File: src/rtl/vga_scan_gen.sv
// Raster scan generator: free-running h/v counters, frame-buffer read requests
// issued RD_LATENCY clocks ahead of display, and a matching delay line that
// realigns enable/HSYNC/VSYNC/FRAME_START with the returned pixel data.
//
// state     | meaning
// ----------+-----------------------------------------------------------
// S_IDLE    | counters parked at 0, no requests, delay line fed inactive
// S_RUN     | counters free-run, one request per visible pixel
// S_STOP_PEND | run dropped; finish the current frame, then go idle
module vga_scan_gen #(
    parameter int H_ACTIVE   = 640,
    parameter int H_FP       = 16,
    parameter int H_SYNC     = 96,
    parameter int H_BP       = 48,
    parameter int V_ACTIVE   = 480,
    parameter int V_FP       = 10,
    parameter int V_SYNC     = 2,
    parameter int V_BP       = 33,
    parameter bit SYNC_POL   = 1'b0,
    parameter int RD_LATENCY = 2,
    parameter int ADDR_W     = 19
) (
    input  logic              clk,
    input  logic              reset,
    input  logic              run,
    output logic              RD_REQ,
    output logic [ADDR_W-1:0] RD_ADDR,
    output logic              enable,
    output logic              HSYNC,
    output logic              VSYNC,
    output logic              FRAME_START,
    output logic              BUSY
);

    localparam int H_TOT = H_ACTIVE + H_FP + H_SYNC + H_BP;
    localparam int V_TOT = V_ACTIVE + V_FP + V_SYNC + V_BP;
    localparam int HW    = $clog2(H_TOT);
    localparam int VW    = $clog2(V_TOT);

    localparam logic [HW-1:0] H_LAST = HW'(H_TOT - 1);
    localparam logic [HW-1:0] H_ACT  = HW'(H_ACTIVE);
    localparam logic [HW-1:0] HS_BEG = HW'(H_ACTIVE + H_FP);
    localparam logic [HW-1:0] HS_END = HW'(H_ACTIVE + H_FP + H_SYNC - 1);
    localparam logic [VW-1:0] V_LAST = VW'(V_TOT - 1);
    localparam logic [VW-1:0] V_ACT  = VW'(V_ACTIVE);
    localparam logic [VW-1:0] VS_BEG = VW'(V_ACTIVE + V_FP);
    localparam logic [VW-1:0] VS_END = VW'(V_ACTIVE + V_FP + V_SYNC - 1);

    if (RD_LATENCY < 1 || RD_LATENCY > 4) begin : g_bad_latency
        $error("vga_scan_gen: RD_LATENCY must be within 1..4");
    end

    typedef enum logic [1:0] {
        S_IDLE      = 2'd0,
        S_RUN       = 2'd1,
        S_STOP_PEND = 2'd2
    } state_t;

    state_t          state;
    state_t          state_nxt;
    logic [HW-1:0]   h_cnt;
    logic [VW-1:0]   v_cnt;
    logic            last_pix;
    logic            scanning;
    logic            act0;
    logic            hs0;
    logic            vs0;
    logic            fs0;
    logic            hs1;
    logic            vs1;
    logic            fs1;
    logic            hs_d;
    logic            vs_d;
    logic [3:0]      dly [RD_LATENCY];

    assign last_pix = (h_cnt == H_LAST) && (v_cnt == V_LAST);
    assign scanning = (state != S_IDLE);

    // State register.
    always_ff @(posedge clk or posedge reset) begin
        if (reset) begin
            state <= S_IDLE;
        end else begin
            state <= state_nxt;
        end
    end

    // Next-state logic. A run drop seen on the last pixel of a frame goes
    // straight to idle so that no further frame is started.
    always_comb begin
        state_nxt = state;
        case (state)
            S_IDLE: begin
                if (run) state_nxt = S_RUN;
            end
            S_RUN: begin
                if (!run) state_nxt = last_pix ? S_IDLE : S_STOP_PEND;
            end
            S_STOP_PEND: begin
                if (run)           state_nxt = S_RUN;
                else if (last_pix) state_nxt = S_IDLE;
            end
            default: state_nxt = S_IDLE;
        endcase
    end

    // Horizontal/vertical counters; parked at the frame origin while idle.
    always_ff @(posedge clk or posedge reset) begin
        if (reset) begin
            h_cnt <= '0;
            v_cnt <= '0;
        end else if (state == S_IDLE) begin
            h_cnt <= '0;
            v_cnt <= '0;
        end else if (h_cnt == H_LAST) begin
            h_cnt <= '0;
            v_cnt <= (v_cnt == V_LAST) ? '0 : v_cnt + VW'(1);
        end else begin
            h_cnt <= h_cnt + HW'(1);
        end
    end

    assign act0 = scanning && (h_cnt < H_ACT) && (v_cnt < V_ACT);
    assign hs0  = scanning && (h_cnt >= HS_BEG) && (h_cnt <= HS_END);
    assign vs0  = scanning && (v_cnt >= VS_BEG) && (v_cnt <= VS_END);
    assign fs0  = scanning && (h_cnt == '0) && (v_cnt == '0);

    // Request stage: address is a running count of issued requests,
    // reloaded to 0 on the first pixel of every frame.
    always_ff @(posedge clk or posedge reset) begin
        if (reset) begin
            RD_REQ  <= 1'b0;
            RD_ADDR <= '0;
            hs1     <= 1'b0;
            vs1     <= 1'b0;
            fs1     <= 1'b0;
        end else begin
            RD_REQ <= act0;
            hs1    <= hs0;
            vs1    <= vs0;
            fs1    <= fs0;
            if (state == S_IDLE) begin
                RD_ADDR <= '0;
            end else if (act0) begin
                RD_ADDR <= fs0 ? '0 : RD_ADDR + ADDR_W'(1);
            end
        end
    end

    // Delay line matching the frame-buffer read latency.
    always_ff @(posedge clk or posedge reset) begin
        if (reset) begin
            for (int i = 0; i < RD_LATENCY; i++) begin
                dly[i] <= '0;
            end
        end else begin
            dly[0] <= {RD_REQ, hs1, vs1, fs1};
            for (int i = 1; i < RD_LATENCY; i++) begin
                dly[i] <= dly[i-1];
            end
        end
    end

    assign {enable, hs_d, vs_d, FRAME_START} = dly[RD_LATENCY-1];
    assign HSYNC = hs_d ? SYNC_POL : ~SYNC_POL;
    assign VSYNC = vs_d ? SYNC_POL : ~SYNC_POL;
    assign BUSY  = scanning;

endmodule

File: config.mk
export PLATFORM = ihp-sg13g2
export DESIGN_NAME = vga_scan_gen
export DESIGN_NICKNAME = d
export VERILOG_FILES = /design/src/rtl/vga_scan_gen.sv
export SDC_FILE = /design/constraint.sdc
export NUM_CORES = 1
export LEC_CHECK = 0
export BUFFER_PORTS_ARGS = -buffer_cell sg13g2_buf_2
export CAP_MARGIN = 20
export CORE_ASPECT_RATIO = 1.4
export CORE_MARGIN = 24
export CORE_UTILIZATION = 48
export CTS_CLUSTER_DIAMETER = 150
export CTS_CLUSTER_SIZE = 6
export DETAILED_ROUTE_END_ITERATION = 8
export GPL_ROUTABILITY_DRIVEN = 1
export HOLD_SLACK_MARGIN = 0.12
export PLACE_DENSITY = 0.69
export SETUP_SLACK_MARGIN = 0.15
export SYNTH_ARGS = -nofsm -noshare
export SYNTH_HDL_FRONTEND = slang
export SYNTH_SLANG_ARGS = --single-unit
File: constraint.sdc
create_clock -name clk -period 3.1 [get_ports clk]
set_clock_uncertainty 0.05 [all_clocks]
set_input_delay 0 -clock clk [delete_from_list [all_inputs] [get_ports clk]]
set_output_delay 0 -clock clk [all_outputs]
set_load 0.02 [all_outputs]
==> reports/summary.txt, run 1 <==
worst-case headroom to the max-slew limit -> 0.858
remaining antenna violation count after routing -> 0
proportion of layout cells with a drive suffix above 1 -> 0.132
post-synthesis cell area -> 4540 sq um
global placement routability congestion -> 0.506
DR pass1 iterations -> 4
post-synthesis to final-layout area growth -> 10.3%
insertion delay of the later-clocked pin in the worst-skew pair -> 240 ps
maximum number of pins on one net before global-route repair -> 9
nets@finish -> 304
top cell types by occurrence after synthesis -> 53 x sg13g2_dfrbpq_1, 27 x sg13g2_nor2_1, 22 x sg13g2_o21ai_1
final standard cell area without fillers -> 5000 sq um
type of the tightest min-delay check -> flop to flop
mean number of vias per cell -> 6.39
post-cts hold buffer count -> 2
share of Yosys cell area claimed by the top area cell type -> 0.572
net count of the mapped netlist -> 257
cells taking the most area after synthesis -> sg13g2_dfrbpq_1 57%, sg13g2_o21ai_1 4.4%, sg13g2_nor2_1 4.3%
number of unique standard cell types used by synthesis -> 31
post-CTS repair timing setup buffer count -> 0
Die Span Y -> 163 um
combined global-route utilization of all metal layers -> 0.0508
Cells after DPL -> 288
global-route wire length before repair -> 12200 um
vias in the first global route -> 1919
total number of clock tree sinks -> 53
Post-Synthesis Cells -> 254
Bufs and invs on worst path -> 1
slew at the pin closest to its max-slew limit -> 355 ps
maximum vdd ir drop -> 1.95 mV
Critical Path End Type -> flop
maxcap violations -> 0
DIE WIDTH -> 130 um
period utilization -> 0.518
delay contributed by the slowest stage of the critical path -> 280 ps
power density over the cells -> 283 nW/um^2
minimum clock period after layout -> 1610 ps
number of tapcells -> 0
unrepaired setup endpoints after global routing -> no
fill cell instance count of the final layout -> 517
clock root buffer master -> sg13g2_buf_4
sequential cell area -> 2600 sq um
CP max FO -> 8
hold_ws -> 147 ps
cell area reported after detailed placement -> 4820 sq um
Core ar. -> 9000 sq um
cell at the slowest stage of the critical path -> sg13g2_nand4_1
synthesized area per cell -> 17.9 sq um
total die area -> 21200 sq um
category of the most critical setup path -> flop to flop
Yosys Warn Count -> 1
final core utilization -> 0.556
Site Rows -> 29
clock transition at the registers of the reported paths -> 50 ps
count leader, synth -> sg13g2_dfrbpq_1
required time of the worst setup path -> 3160 ps
number of buffers inserted during clock tree synthesis -> 9
# DRC -> 0
post-synth top area cell -> sg13g2_dfrbpq_1
cell chain of the critical path -> nand4_1, and3_1, o21ai_1, buf_1, or3_2, a21oi_1
total half-perimeter wirelength after legalization and detailed placement -> 5690 um
H-tree level count -> 3
top achievable clock speed -> 622 MHz
Resized Gates After CTS -> 0
detailed router's first-iteration violation count -> 137
hold violation total from the final report -> 0
port buffer count -> 27
family with the most delay on the worst path -> simple AND/OR/NAND/NOR gates
initial antenna violation count -> 0
crit path launch type -> flop
Seq cells post-synth -> 53
count of boundary I/O pins -> 28
Antenna Diode Count -> 0
Leakage Power -> 0.264 uW
TritonCTS clock tree -> done
Congestion Overflow GR -> 0
max-slew violations -> 0
endpoints failing setup -> 0
total area of multi-input combinational cells -> 1790 sq um
post-route non-filler standard cell count -> 302
Bufs on Longest Clock Path -> 2
ys flop type -> sg13g2_dfrbpq_1
Final Routed Wirelength -> 7510 um
routed wirelength normalized by instance count -> 24.9 um
crit path DAT -> 1670 ps
sequential share of the synthesized area -> 0.572
total via count after detailed routing -> 1930
Starting Density -> 0.504
result of the run -> finished, final reports clean
Final TNS setup -> 0 ps
number of max-fanout violations in the final report -> 0
[cells in the final DEF, fill, tap and decap left out, types with 2 or more instances in the layout]
cell type	instances
sg13g2_o21ai_1	22
sg13g2_xor2_1	12
sg13g2_dlygate4sd3_1	2
sg13g2_a22oi_1	2
sg13g2_a21oi_1	16
sg13g2_nand3_1	10
sg13g2_or3_1	4
sg13g2_and2_1	7
sg13g2_buf_1	13
sg13g2_buf_4	9
sg13g2_and3_1	2
sg13g2_buf_2	27
sg13g2_dfrbpq_1	53
sg13g2_nor4_1	7
sg13g2_and4_1	5
sg13g2_nand2_1	18
sg13g2_nor2_1	27
sg13g2_a21o_1	5
sg13g2_xnor2_1	7
sg13g2_inv_1	21
sg13g2_nor3_1	8
sg13g2_nand4_1	15
[cell type report]
class	instances	area share
Clock buffer	9	0.0261
Clock inverter	3	0.00326
Inverter	18	0.0196
Multi-Input combinational cell	177	0.358
Sequential cell	53	0.519
Timing Repair Buffer	42	0.0744
[path summary, 6_finish.rpt]
kind | start | endpoint | depth (start not counted) | slack, ps
worst max-delay path | v_cnt[7] | RD_ADDR[8] | 6 | 1490
worst min-delay path | dly[5] | dly[1] | 0 | 150
worst max register to register | v_cnt[7] | RD_ADDR[8] | 6 | 1490
worst min register to register | dly[5] | dly[1] | 0 | 150
max in group asynchronous | reset | RD_ADDR[14] | 6 | 1820
min in group asynchronous | reset | dly[4] | 3 | 410
[layer usage]
metal | GRT usage | wire (um) | vias to the layer above
Metal4 | 0 | 179 | 3
Metal5 | 0 | 34 | -
Metal1 | - | - | 1032
Metal3 | 0.0676 | 2850 | 34
Metal2 | 0.146 | 4450 | 861
[through the flow]
step           worst slack, ps  power (uW)
2_1_floorplan             1740        1120
3_3_place_gp              1540        1170
3_5_place_dp              1520        1180
4_1_cts                   1500        1430
5_1_grt                   1350        1470
6_report                  1490        1410
[cells by family after synthesis]
family	after synthesis	share of synthesized area
xor+xnor	19	0.0608
mux	1	0.00400
simple gates	111	0.232
flops	53	0.572
compound gates	46	0.0980
buf+inv	24	0.0332
[sequential cells by signal, summed over array words and instances (netlist names)]
| signal | cells |
|---|---|
| enable | 1 |
| RD_REQ | 1 |
| hs1 | 1 |
| state | 2 |
| v_cnt | 10 |
| vs1 | 1 |
| h_cnt | 10 |
| FRAME_START | 1 |
| fs1 | 1 |
| dly | 6 |
| RD_ADDR | 19 |
[report_power, final]
part	switching, uW	internal (uW)	total, uW
Combinational	91.6	54.1	146
Clock	144	110	254
Sequential	27.5	988	1020
Note: power is estimated with default switching activity, not from simulation.
==> run 2: changes to the inputs <==
==> constraint.sdc (replaced) <==
create_clock -name clk -period 1.6 [get_ports clk]
set_clock_uncertainty 0.05 [all_clocks]
set_input_delay 0 -clock clk [delete_from_list [all_inputs] [get_ports clk]]
set_output_delay 0 -clock clk [all_outputs]
set_load 0.02 [all_outputs]
==> reports/summary.txt, run 2 (synthesis gave the netlist of run 1 again) <==
result of the run -> finished, final reports clean
clock transition at the registers of the reported paths -> 50 ps
max-slew violations -> 0
Critical Path End Type -> flop
maximum number of pins on one net before global-route repair -> 9
TritonCTS clock tree -> done
total half-perimeter wirelength after legalization and detailed placement -> 5570 um
Starting Density -> 0.504
Site Rows -> 29
switching power summed over all nets -> 505 uW
port buffer count -> 27
nets@finish -> 320
routed wirelength normalized by instance count -> 23.0 um
fill cell instance count of the final layout -> 502
# DRC -> 0
top achievable clock speed -> 753 MHz
Final TNS setup -> 0 ps
Bufs on Longest Clock Path -> 2
largest registers ranked by flip-flop count -> RD_ADDR x19, h_cnt x10, v_cnt x10
Final Routed Wirelength -> 7330 um
Die Span Y -> 163 um
hold violation total from the final report -> 0
CP max FO -> 6
combined global-route utilization of all metal layers -> 0.0497
required time of the worst setup path -> 1660 ps
vias in the first global route -> 1922
category of the most critical setup path -> flop to flop
clock root buffer master -> sg13g2_buf_4
part of the power in registers -> 0.714
number of buffers inserted during clock tree synthesis -> 9
total number of clock tree sinks -> 53
Switching Share -> 0.183
mean number of vias per cell -> 6.30
top library cells by usage in the layout, fill and taps aside -> 53 x sg13g2_dfrbpq_1, 30 x sg13g2_buf_2, 27 x sg13g2_nor2_1
detailed router's first-iteration violation count -> 129
period utilization -> 0.830
Antenna Diode Count -> 0
total die area -> 21200 sq um
most common library cell in the layout ignoring fill and taps -> sg13g2_dfrbpq_1
endpoints failing setup -> 0
initial antenna violation count -> 0
remaining antenna violation count after routing -> 0
power density over the cells -> 535 nW/um^2
type of the tightest min-delay check -> flop to flop
maximum vdd ir drop -> 3.24 mV
number of tapcells -> 0
DR pass1 iterations -> 4
clock group share of total power -> 0.177
maxcap violations -> 0
proportion of layout cells with a drive suffix above 1 -> 0.145
total via count after detailed routing -> 2002
Leakage Power -> 0.261 uW
internal power -> 2250 uW
Core ar. -> 9000 sq um
minimum clock period after layout -> 1330 ps
crit path DAT -> 1390 ps
hold_ws -> 147 ps
H-tree level count -> 3
DIE WIDTH -> 130 um
count of boundary I/O pins -> 28
Congestion Overflow GR -> 0
unrepaired setup endpoints after global routing -> no
crit path launch type -> flop
Reg with most FFs -> RD_ADDR
number of flip-flops in the largest register -> 19
global-route wire length before repair -> 12000 um
post-synthesis to final-layout area growth -> 13.5%
insertion delay of the later-clocked pin in the worst-skew pair -> 240 ps
worst-case headroom to the max-slew limit -> 0.892
slew at the pin closest to its max-slew limit -> 270 ps
global placement routability congestion -> 0.503
proportion of power drawn by combinational gates -> 0.109
number of max-fanout violations in the final report -> 0
[run 2: cell count changes in the layout (fill, tap and decap cells not counted)]
cell	previous run	this run
sg13g2_nor4_2	1	2
sg13g2_nor3_2	0	1
sg13g2_nor4_1	7	6
sg13g2_buf_1	13	25
sg13g2_buf_4	9	10
sg13g2_nor3_1	8	7
sg13g2_buf_2	27	30
[run 2: worst paths after layout]
| kind | to | depth (start not counted) | from | slack [ps] |
|---|---|---|---|---|
| setup / recovery | RD_ADDR[18] | 6 | RD_ADDR[0] | 270 |
| hold / removal | dly[2] | 0 | dly[6] | 150 |
| setup reg to reg | RD_ADDR[18] | 6 | RD_ADDR[0] | 270 |
| hold reg to reg | dly[2] | 0 | dly[6] | 150 |
| max in group asynchronous | RD_ADDR[3] | 5 | reset | 650 |
| min in group asynchronous | dly[1] | 3 | reset | 390 |
[run 2: worst max-delay path, stage by stage, from the launching register on]
cell and delay (ps):
sg13g2_dfrbpq_1 240, sg13g2_nand4_1 140, sg13g2_buf_4 120, sg13g2_nor4_2 230, sg13g2_and4_1 230, sg13g2_nand4_1 120, sg13g2_a21oi_1 90
[run 2: layout make-up]
type,count,area [sq um],area share
flip-flops and latches,53,2600,0.504
inverters,18,98.0,0.0190
repair buffers,58,501,0.0973
clock inverters,3,16.3,0.00317
clock buffers,9,131,0.0254
multi-input cells,177,1810,0.351
[run 2: per-layer routing]
layer | track usage | wire [um] | vias to the layer above
Metal1 | - | - | 1060
Metal5 | 0 | 0 | -
Metal2 | 0.138 | 4240 | 897
Metal4 | 0 | 148 | 0
Metal3 | 0.0695 | 2940 | 45
[run 2: repair_timing]
item	CTS	global route
setup endpoints to repair	0	13
hold endpoints to repair	6	0
setup buffers	0	5
resized for setup	0	2
hold buffers	2	0
[run 2: per-stage QoR]
| step | cell area [sq um] | utilization | total power (uW) | instances | setup slack [ps] |
|---|---|---|---|---|---|
| finish | 5150 | 0.572 | 2750 | 318 | 273 |
| CTS | 5090 | 0.565 | 2760 | 313 | 205 |
| global placement | 4910 | 0.545 | 2280 | 299 | 232 |
| detailed placement | 4910 | 0.545 | 2280 | 299 | 213 |
| global route | 5150 | 0.572 | 2860 | 318 | 158 |
| floorplan | 4540 | - | 2170 | 254 | 235 |
[run 2: power groups by stage]
stage	Sequential, uW	Combinational (uW)	Clock, uW
6_report	1970	301	487
4_1_cts	1960	293	506
3_5_place_dp	1990	288	0
2_1_floorplan	2010	163	0
5_1_grt	1970	342	548
3_3_place_gp	1990	289	0
==> run 3: changes to the inputs <==
--- a/config.mk
+++ b/config.mk
@@ -5,6 +5,7 @@
 export SDC_FILE = /design/constraint.sdc
 export NUM_CORES = 1
 export LEC_CHECK = 0
+export ABC_AREA = 1
 export BUFFER_PORTS_ARGS = -buffer_cell sg13g2_buf_2
 export CAP_MARGIN = 20
 export CORE_ASPECT_RATIO = 1.4
==> constraint.sdc (replaced) <==
create_clock -name clk -period 1.25 [get_ports clk]
set_clock_uncertainty 0.05 [all_clocks]
set_input_delay 0 -clock clk [delete_from_list [all_inputs] [get_ports clk]]
set_output_delay 0 -clock clk [all_outputs]
set_load 0.02 [all_outputs]
==> reports/summary.txt, run 3 <==
result of the run -> finished with violations
failing checks -> setup timing
maximum number of pins on one net before global-route repair -> 9
slew at the pin closest to its max-slew limit -> 242 ps
worst-case headroom to the max-slew limit -> 0.903
crit path DAT -> 1350 ps
Bufs on Longest Clock Path -> 2
power density over the cells -> 596 nW/um^2
count leader, synth -> sg13g2_dfrbpq_1
nets@finish -> 411
Core ar. -> 8890 sq um
maximum vdd ir drop -> 7.37 mV
routed wirelength normalized by instance count -> 21.5 um
number of buffers inserted during clock tree synthesis -> 9
cells taking the most area after synthesis -> sg13g2_dfrbpq_1 59%, sg13g2_inv_1 5.3%, sg13g2_nand2_1 5.2%
DIE WIDTH -> 129 um
number of cells on the worst hold path -> 0
TritonCTS clock tree -> done
cell area reported after detailed placement -> 4950 sq um
port buffer count -> 27
proportion of layout cells with a drive suffix above 1 -> 0.383
capture endpoint of the worst hold path -> dly[2]
top library cells by usage in the layout, fill and taps aside -> 74 x sg13g2_buf_1, 48 x sg13g2_buf_2, 38 x sg13g2_dfrbpq_1
sequential share of the synthesized area -> 0.585
total number of clock tree sinks -> 53
remaining antenna violation count after routing -> 0
max-slew violations -> 0
type of the tightest min-delay check -> flop to flop
Post-Synthesis Cells -> 272
ys flop type -> sg13g2_dfrbpq_1
global-route wire length before repair -> 13300 um
clock transition at the registers of the reported paths -> 50 ps
Register-to-Register Setup Slack -> -30 ps
largest registers ranked by flip-flop count -> RD_ADDR x19, h_cnt x10, v_cnt x10
Seq cells post-synth -> 53
post-synth top area cell -> sg13g2_dfrbpq_1
Leakage Power -> 0.217 uW
endpoint of the most critical register-to-register path -> RD_ADDR[18]
period utilization -> 1.03
HP Start -> dly[6]
top cell types by occurrence after synthesis -> 53 x sg13g2_dfrbpq_1, 43 x sg13g2_inv_1, 32 x sg13g2_nand2_1
number of flip-flops in the largest register -> 19
total chip power -> 3600 uW
most common library cell in the layout ignoring fill and taps -> sg13g2_buf_1
top achievable clock speed -> 779 MHz
initial antenna violation count -> 0
DR pass1 iterations -> 4
total die area -> 20900 sq um
Site Rows -> 29
CP max FO -> 3
Yosys Warn Count -> 1
count of boundary I/O pins -> 28
mean number of vias per cell -> 5.62
minimum clock period after layout -> 1280 ps
post-synthesis cell area -> 4440 sq um
worst reg2reg path depth -> 10
Antenna Diode Count -> 0
insertion delay of the later-clocked pin in the worst-skew pair -> 230 ps
category of the most critical setup path -> flop to flop
Die Span Y -> 162 um
share of Yosys cell area claimed by the top area cell type -> 0.585
Final Routed Wirelength -> 8890 um
post-synthesis to final-layout area growth -> 36.0%
Final TNS setup -> -34.2 ps
Reg with most FFs -> RD_ADDR
source of the worst register-to-register timing path -> RD_ADDR[1]
final standard cell area without fillers -> 6030 sq um
hold_ws -> 141 ps
maxcap violations -> 0
unrepaired setup endpoints after global routing -> yes
number of tapcells -> 0
combined global-route utilization of all metal layers -> 0.0569
net count of the mapped netlist -> 275
H-tree level count -> 3
crit path launch type -> flop
Critical Path End Type -> flop
vias in the first global route -> 2187
clock root buffer master -> sg13g2_buf_4
hold violation total from the final report -> 0
total half-perimeter wirelength after legalization and detailed placement -> 5690 um
global placement routability congestion -> 0.471
number of max-fanout violations in the final report -> 0
detailed router's first-iteration violation count -> 183
worst-case setup margin in the final layout -> -32.9 ps
synthesized area per cell -> 16.3 sq um
total via count after detailed routing -> 2320
number of unique standard cell types used by synthesis -> 28
Starting Density -> 0.499
required time of the worst setup path -> 1310 ps
Congestion Overflow GR -> 0
endpoints failing setup -> 2
# DRC -> 0
Post-Place Setup Slack -> -39.8 ps
-- run 3: cell types whose count changed after synthesis, sizes merged, moves of 4 or more --
cell / previous run / this run
and4: 5 / 1
buf: 6 / 2
inv: 18 / 45
nand2: 18 / 34
nand2b: 0 / 6
nand3: 10 / 20
nand4: 15 / 3
nor2b: 1 / 6
nor3: 8 / 23
nor4: 8 / 3
o21ai: 22 / 17
or3: 5 / 0
xor2: 12 / 0
-- run 3: critical path, cell delays in order, from the launching register on --
cell,delay (ps)
sg13g2_dfrbpq_2,200
sg13g2_nand2_2,70
sg13g2_nor2_2,60
sg13g2_nand3_1,140
sg13g2_nor2_2,100
sg13g2_nand4_1,120
sg13g2_buf_1,100
sg13g2_nor3_2,130
sg13g2_nand2_1,80
sg13g2_nand2b_1,40
sg13g2_nor2b_2,90
-- run 3: per-layer routing --
layer   track usage  vias up  wire, um
Metal3       0.0765       82      3210
Metal2        0.159     1023      5110
Metal5            0        -         0
Metal1            -     1215         -
Metal4            0        0       568
-- run 3: what timing repair did --
action	in CTS	in global routing
endpoints found under the hold margin	14	0
pin swaps	21	31
hold buffers	2	0
gates resized for setup	51	55
setup buffers	36	26
setup endpoints to repair	30	36
-- run 3: kinds of logic (layout without fill, tap and decap cells) --
logic type / count (synthesis) / count (layout) / synth area share
buf+inv: 47 / 188 / 0.0593
xor+xnor: 4 / 4 / 0.0131
simple gates: 132 / 132 / 0.264
flops: 53 / 53 / 0.585
compound gates: 36 / 36 / 0.0781
-- run 3: power breakdown --
part / switching [uW] / internal (uW)
sequential: 36.6 / 2430
clock: 359 / 308
combinational: 274 / 187
-- run 3: worst max-delay path by stage --
stage	startpoint	cells after the start	to	slack [ps]
floorplan	RD_ADDR[0]	9	RD_ADDR[18]	-5
global placement	RD_ADDR[0]	11	RD_ADDR[17]	-20
detailed placement	RD_ADDR[0]	11	RD_ADDR[17]	-40
CTS	RD_ADDR[0]	10	RD_ADDR[16]	-20
global route	RD_ADDR[1]	10	RD_ADDR[18]	-150
finish	RD_ADDR[1]	10	RD_ADDR[18]	-30
-- run 3: through the flow --
stage           util  std cells
6_report       0.678        413
2_1_floorplan      -        272
5_1_grt        0.678        413
3_5_place_dp   0.557        333
3_3_place_gp   0.557        333
4_1_cts        0.631        387
-- run 3: final cells by class --
class / count / area (sq um)
Clock inverter: 3 / 16.3
Timing Repair Buffer: 127 / 1110
Inverter: 45 / 292
Multi-Input combinational cell: 172 / 1830
Sequential cell: 53 / 2620
Fill cell: 423 / 2860
Clock buffer: 13 / 160
